**config.mk**
```make
export PLATFORM = asap7
export DESIGN_NAME = tdm8_transmitter
export DESIGN_NICKNAME = d
export VERILOG_FILES = /design/src/rtl/tdm8_transmitter.sv
export SDC_FILE = /design/constraint.sdc
export NUM_CORES = 1
export LEC_CHECK = 0
export BUFFER_PORTS_ARGS = -buffer_cell BUFx3_ASAP7_75t_R
export CAP_MARGIN = 20
export CORE_MARGIN = 1
export CORE_UTILIZATION = 45
export CORNER = WC
export DETAILED_ROUTE_END_ITERATION = 16
export GPL_TIMING_DRIVEN = 0
export MAX_ROUTING_LAYER = M5
export PLACE_DENSITY = 0.66
export SLEW_MARGIN = 10
export SYNTH_ARGS = -nofsm -noshare
export SYNTH_HDL_FRONTEND = slang
export SYNTH_SLANG_ARGS = --single-unit
export TNS_END_PERCENT = 30
```
**constraint.sdc**
```tcl
# times in ps, capacitances in fF
create_clock -name clk -period 560 [get_ports clk]
set_clock_uncertainty 5 [all_clocks]
set_input_delay 112 -clock clk [delete_from_list [all_inputs] [get_ports clk]]
set_output_delay 112 -clock clk [all_outputs]
set_load 1 [all_outputs]
```
**src/rtl/tdm8_transmitter.sv**
```systemverilog
// tdm8_transmitter: serialises an accepted 8-bit word over 8 TDM slots with a registered slot select.
module tdm8_transmitter #(
    parameter int unsigned SLOT_CYCLES = 4
) (
    input  logic       clk,
    input  logic       rst,
    input  logic [7:0] iData,
    input  logic       iValid,
    output logic       oReady,
    output logic       A,
    output logic       B,
    output logic       C,
    output logic       oLine,
    output logic       oFrame,
    output logic       oBusy,
    output logic       oDone
);
    typedef enum logic [1:0] {IDLE, SEND, DONE} state_t;

    localparam logic [7:0] HOLD_LAST = 8'(SLOT_CYCLES - 1);

    state_t     state_q, state_d;
    logic [7:0] shadow_q, shadow_d;
    logic [2:0] slot_q, slot_d;
    logic [7:0] hold_q, hold_d;
    logic       ready_q, ready_d;
    logic [2:0] sel_q, sel_d;
    logic       line_q, line_d;
    logic       frame_q, frame_d;
    logic       busy_q, busy_d;
    logic       done_q, done_d;

    always_ff @(posedge clk) begin
        if (rst) begin
            state_q  <= IDLE;
            shadow_q <= '0;
            slot_q   <= '0;
            hold_q   <= '0;
            ready_q  <= 1'b1;
            sel_q    <= '0;
            line_q   <= 1'b0;
            frame_q  <= 1'b0;
            busy_q   <= 1'b0;
            done_q   <= 1'b0;
        end else begin
            state_q  <= state_d;
            shadow_q <= shadow_d;
            slot_q   <= slot_d;
            hold_q   <= hold_d;
            ready_q  <= ready_d;
            sel_q    <= sel_d;
            line_q   <= line_d;
            frame_q  <= frame_d;
            busy_q   <= busy_d;
            done_q   <= done_d;
        end
    end

    always_comb begin
        state_d  = state_q;
        shadow_d = shadow_q;
        slot_d   = slot_q;
        hold_d   = hold_q;
        case (state_q)
            IDLE: if (iValid && ready_q) begin
                state_d  = SEND;
                shadow_d = iData;
                slot_d   = '0;
                hold_d   = '0;
            end
            SEND: if (hold_q == HOLD_LAST) begin
                hold_d  = '0;
                state_d = slot_q == 3'd7 ? DONE : SEND;
                slot_d  = slot_q == 3'd7 ? slot_q : slot_q + 3'd1;
            end else begin
                hold_d = hold_q + 8'd1;
            end
            default: state_d = IDLE;
        endcase
    end

    // Outputs are decoded from next-state values so select and line register together on one edge.
    always_comb begin
        ready_d = state_d == IDLE;
        busy_d  = state_d == SEND;
        done_d  = state_d == DONE;
        sel_d   = busy_d ? slot_d : 3'd0;
        line_d  = busy_d && shadow_d[slot_d];
        frame_d = busy_d && slot_d == 3'd0 && hold_d == 8'd0;
    end

    assign oReady = ready_q;
    assign A      = sel_q[2];
    assign B      = sel_q[1];
    assign C      = sel_q[0];
    assign oLine  = line_q;
    assign oFrame = frame_q;
    assign oBusy  = busy_q;
    assign oDone  = done_q;
endmodule
```
==> run metrics <==
status finished, final reports clean; post-route setup slack about 46 ps; # IOs 19; drt via density about 6.2; Antenna Violating Nets Remaining 0; Wirelength per Cell 1.51 um; wire length on M4 ~27 um; clock sink count 27; chip width roughly 8.9 um; post-synthesis simple-gate area fraction 29.3%; largest family of logic cells by synthesized area simple AND/OR/NAND/NOR gates; VDD IR-drop max 0.00163 V; worst-skew pair later-pin latency approximately 80 ps; crit path kind flop to flop; first-pass iteration count of the detailed router 4; vias in the first global route around 1400; Yosys top cell by area DFFHQNx1; Internal roughly 0.074 mW; post-synthesis xor/xnor area fraction 0%; Min-Delay Path Class primary input to flop; crit path capture type flop; TritonCTS clock tree built; Slew Limit Fails 0; CTS Buffer Depth 2; synthesized cell area ~21 um2; GPL Wtd Cong 0.535; CP max FO 6; largest net degree at the start of global routing 17; Max Cap Violations 0; crit path launch type flop; detailed-route wire length 364 um; Post-Syn Nets 180; area grow syn2layout 17.4%; dpl ws roughly 57 ps; post-synthesis adder-cell area fraction 0%; Nets about 200; initial core utilization a little under half; H-tree depth 1; Core Region between 40 and 50 um2; Root Driver BUFx2; syn avg cell area 0.126 um2; vias approximately 1500; Worst path slowest cell DFFHQNx1; total negative slack 0 ps; Net Switching between 0.02 and 0.025 mW; Comb pwr share 16.8%; Synth top area share 37.1%; HPWL after DPL roughly 290 um; first-pass GRT wire length 612 um; power share of the clock group between 30 and 40%; DRC Markers 0; clock period minus worst slack roughly 510 ps; worst slew pin tran ~110 ps; global route total overflow 0; Total GRT Usage 7.95%; post-synthesis compound-gate area fraction 24.2%; crit-path cells AND5x2, AND4x2, AOI21x1, NAND2x2, OA211x2, AND4x1, AND4x2; LEAKAGE 314 nW; routed wl M3 ~180 um; most area-consuming cells after synthesis DFFHQNx1 (37%), NOR2x1 (5.8%), INVx1 (4.9%), OA211x2 (4.9%), NAND2x1 (4.5%); total CTS buffers 3; die area roughly 79 um2; Hold Path Depth 2; Top delay family on crit path simple AND/OR/NAND/NOR gates; YS warnings 1; Seq/Total Area, Yosys 37.1%; port bufs 18; number of DRC markers in iteration 0 39; Critical Path RT ~620 ps; final hold viol count 0; RSZ-0062 raised after global routing no; Antenna diodes 0; CP max stage delay 121 ps; Pwr Density 3910 nW/um2; fin crit share between 90% and 100%; Critical path buffers and inverters 0; CP Depth 7; Sequential Power Share between 40% and 50%; clock slew at reported path FFs ~79 ps; Fmax 1950 MHz; share of cells above drive strength 1 35.1%; critical path arrival 572 ps; final core occ a little over half; most used cell, CP AND4x2; CTS Hold Bufs 0; Switching Fraction a little under a quarter; post-CTS sizing 0; standard-cell rows 25; count of state elements after synthesis 27; Post-CTS Setup Inserts 0; Slew headroom approximately two thirds; final setup fails 0; Die Y approximately 8.9 um; Reg2Reg Depth 7; Cell variety after synth 31; M2 WL around 150 um; Syn Inst Count 169
## synthesized netlist by cell type
cell / number
AND2x2: 8
AND3x1: 7
AND4x1: 2
AND4x2: 3
AND5x1: 1
AND5x2: 1
AO21x1: 7
AO21x2: 2
AO221x1: 3
AO22x1: 2
AO22x2: 1
AOI211x1: 4
AOI21x1: 3
AOI22x1: 1
BUFx2: 7
BUFx6f: 1
BUFx8: 1
DFFHQNx1: 27
INVx1: 24
INVx2: 2
NAND2x1: 11
NAND2x2: 2
NAND3x1: 1
NOR2x1: 14
OA211x2: 9
OA21x2: 6
OA22x2: 1
OAI21x1: 4
OR2x4: 1
OR3x1: 9
OR4x1: 4
## routing by layer
metal  vias to the layer above  track usage (%)  share of wire, %
M5                           0             1.77               3.0
M4                          12             1.43               7.4
M1                         623                -                 -
M7                           -                -                 0
M3                          74             12.4                49
M6                           0                -                 0
M2                         792             13.9                41
## logic make-up after synthesis
group,count (synthesis)
AND/OR/NAND/NOR,64
AO/OA/AOI/OAI,43
buffers and inverters,35
flip-flops,27
## cell usage in the layout, fill, tap and decap left out
cell,synthesis,layout
DFFHQNx1,27,27
INVx1,24,24
BUFx3,0,18
NOR2x1,14,14
NAND2x1,11,11
BUFx2,7,10
OA211x2,9,9
OR3x1,9,9
AND2x2,8,8
AND3x1,7,7
AO21x1,7,7
OA21x2,6,6
AOI211x1,4,4
OR4x1,4,4
OAI21x1,4,4
AND4x2,3,3
AOI21x1,3,3
AO221x1,3,3
INVx2,2,2
AND4x1,2,2
NAND2x2,2,2
AO22x1,2,2
AO21x2,2,2
BUFx8,1,1
BUFx6f,1,1
AND5x2,1,1
AND5x1,1,1
OA22x2,1,1
NAND3x1,1,1
AO22x2,1,1
AOI22x1,1,1
OR2x4,1,1
BUFx24,0,1
## registers in the layout, summed over array words and instances, names as in the netlist
| name | flops |
|---|---|
| oReady | 1 |
| sel_q | 3 |
| hold_q | 8 |
| oFrame | 1 |
| oLine | 1 |
| oBusy | 1 |
| slot_q | 3 |
| shadow_q | 8 |
| state_q | 1 |
## power by group through the flow
stage	sequential [mW]	clock (mW)	combinational, mW
floorplan	0.0502	0	0.0128
global route	0.0487	0.0342	0.0172
finish	0.0485	0.0325	0.0164
detailed placement	0.0504	0	0.0164
CTS	0.0486	0.0331	0.0165
global placement	0.0503	0	0.0164
## layout make-up
| cell class | instances | area (um2) |
|---|---|---|
| fill | 265 | 21.0 |
| multi-input combinational | 107 | 11.4 |
| sequential | 27 | 7.87 |
| timing repair buffer | 18 | 1.57 |
| tap | 50 | 1.46 |
| inverter | 26 | 1.17 |
| buffer | 9 | 0.831 |
| clock buffer | 4 | 0.656 |
## worst register-to-register path, stage delays in order (launching register included)
cell and delay [ps]:
DFFHQNx1 121, AND5x2 80, AND4x2 71, AOI21x1 42
NAND2x2 38, OA211x2 45, AND4x1 47, AND4x2 52
## metrics by stage
step	cell area, um2	cells	hold WS, ps	power [mW]
5_1_grt	24.9	241	31.9	0.100
3_3_place_gp	24.3	237	78.7	0.0667
2_1_floorplan	21.2	169	75.8	0.0630
3_5_place_dp	24.3	237	80.7	0.0668
6_report	24.9	241	30.3	0.0975
4_1_cts	24.9	241	31.6	0.0982
## path summary, 6_finish.rpt
path                from          end  slack (ps)
max reg2reg    hold_q[6]       oFrame          46
max            hold_q[6]       oFrame          46
min reg2reg  shadow_q[6]  shadow_q[6]          78
min                  rst  shadow_q[4]          30
Power figures use the tool's default switching activity.
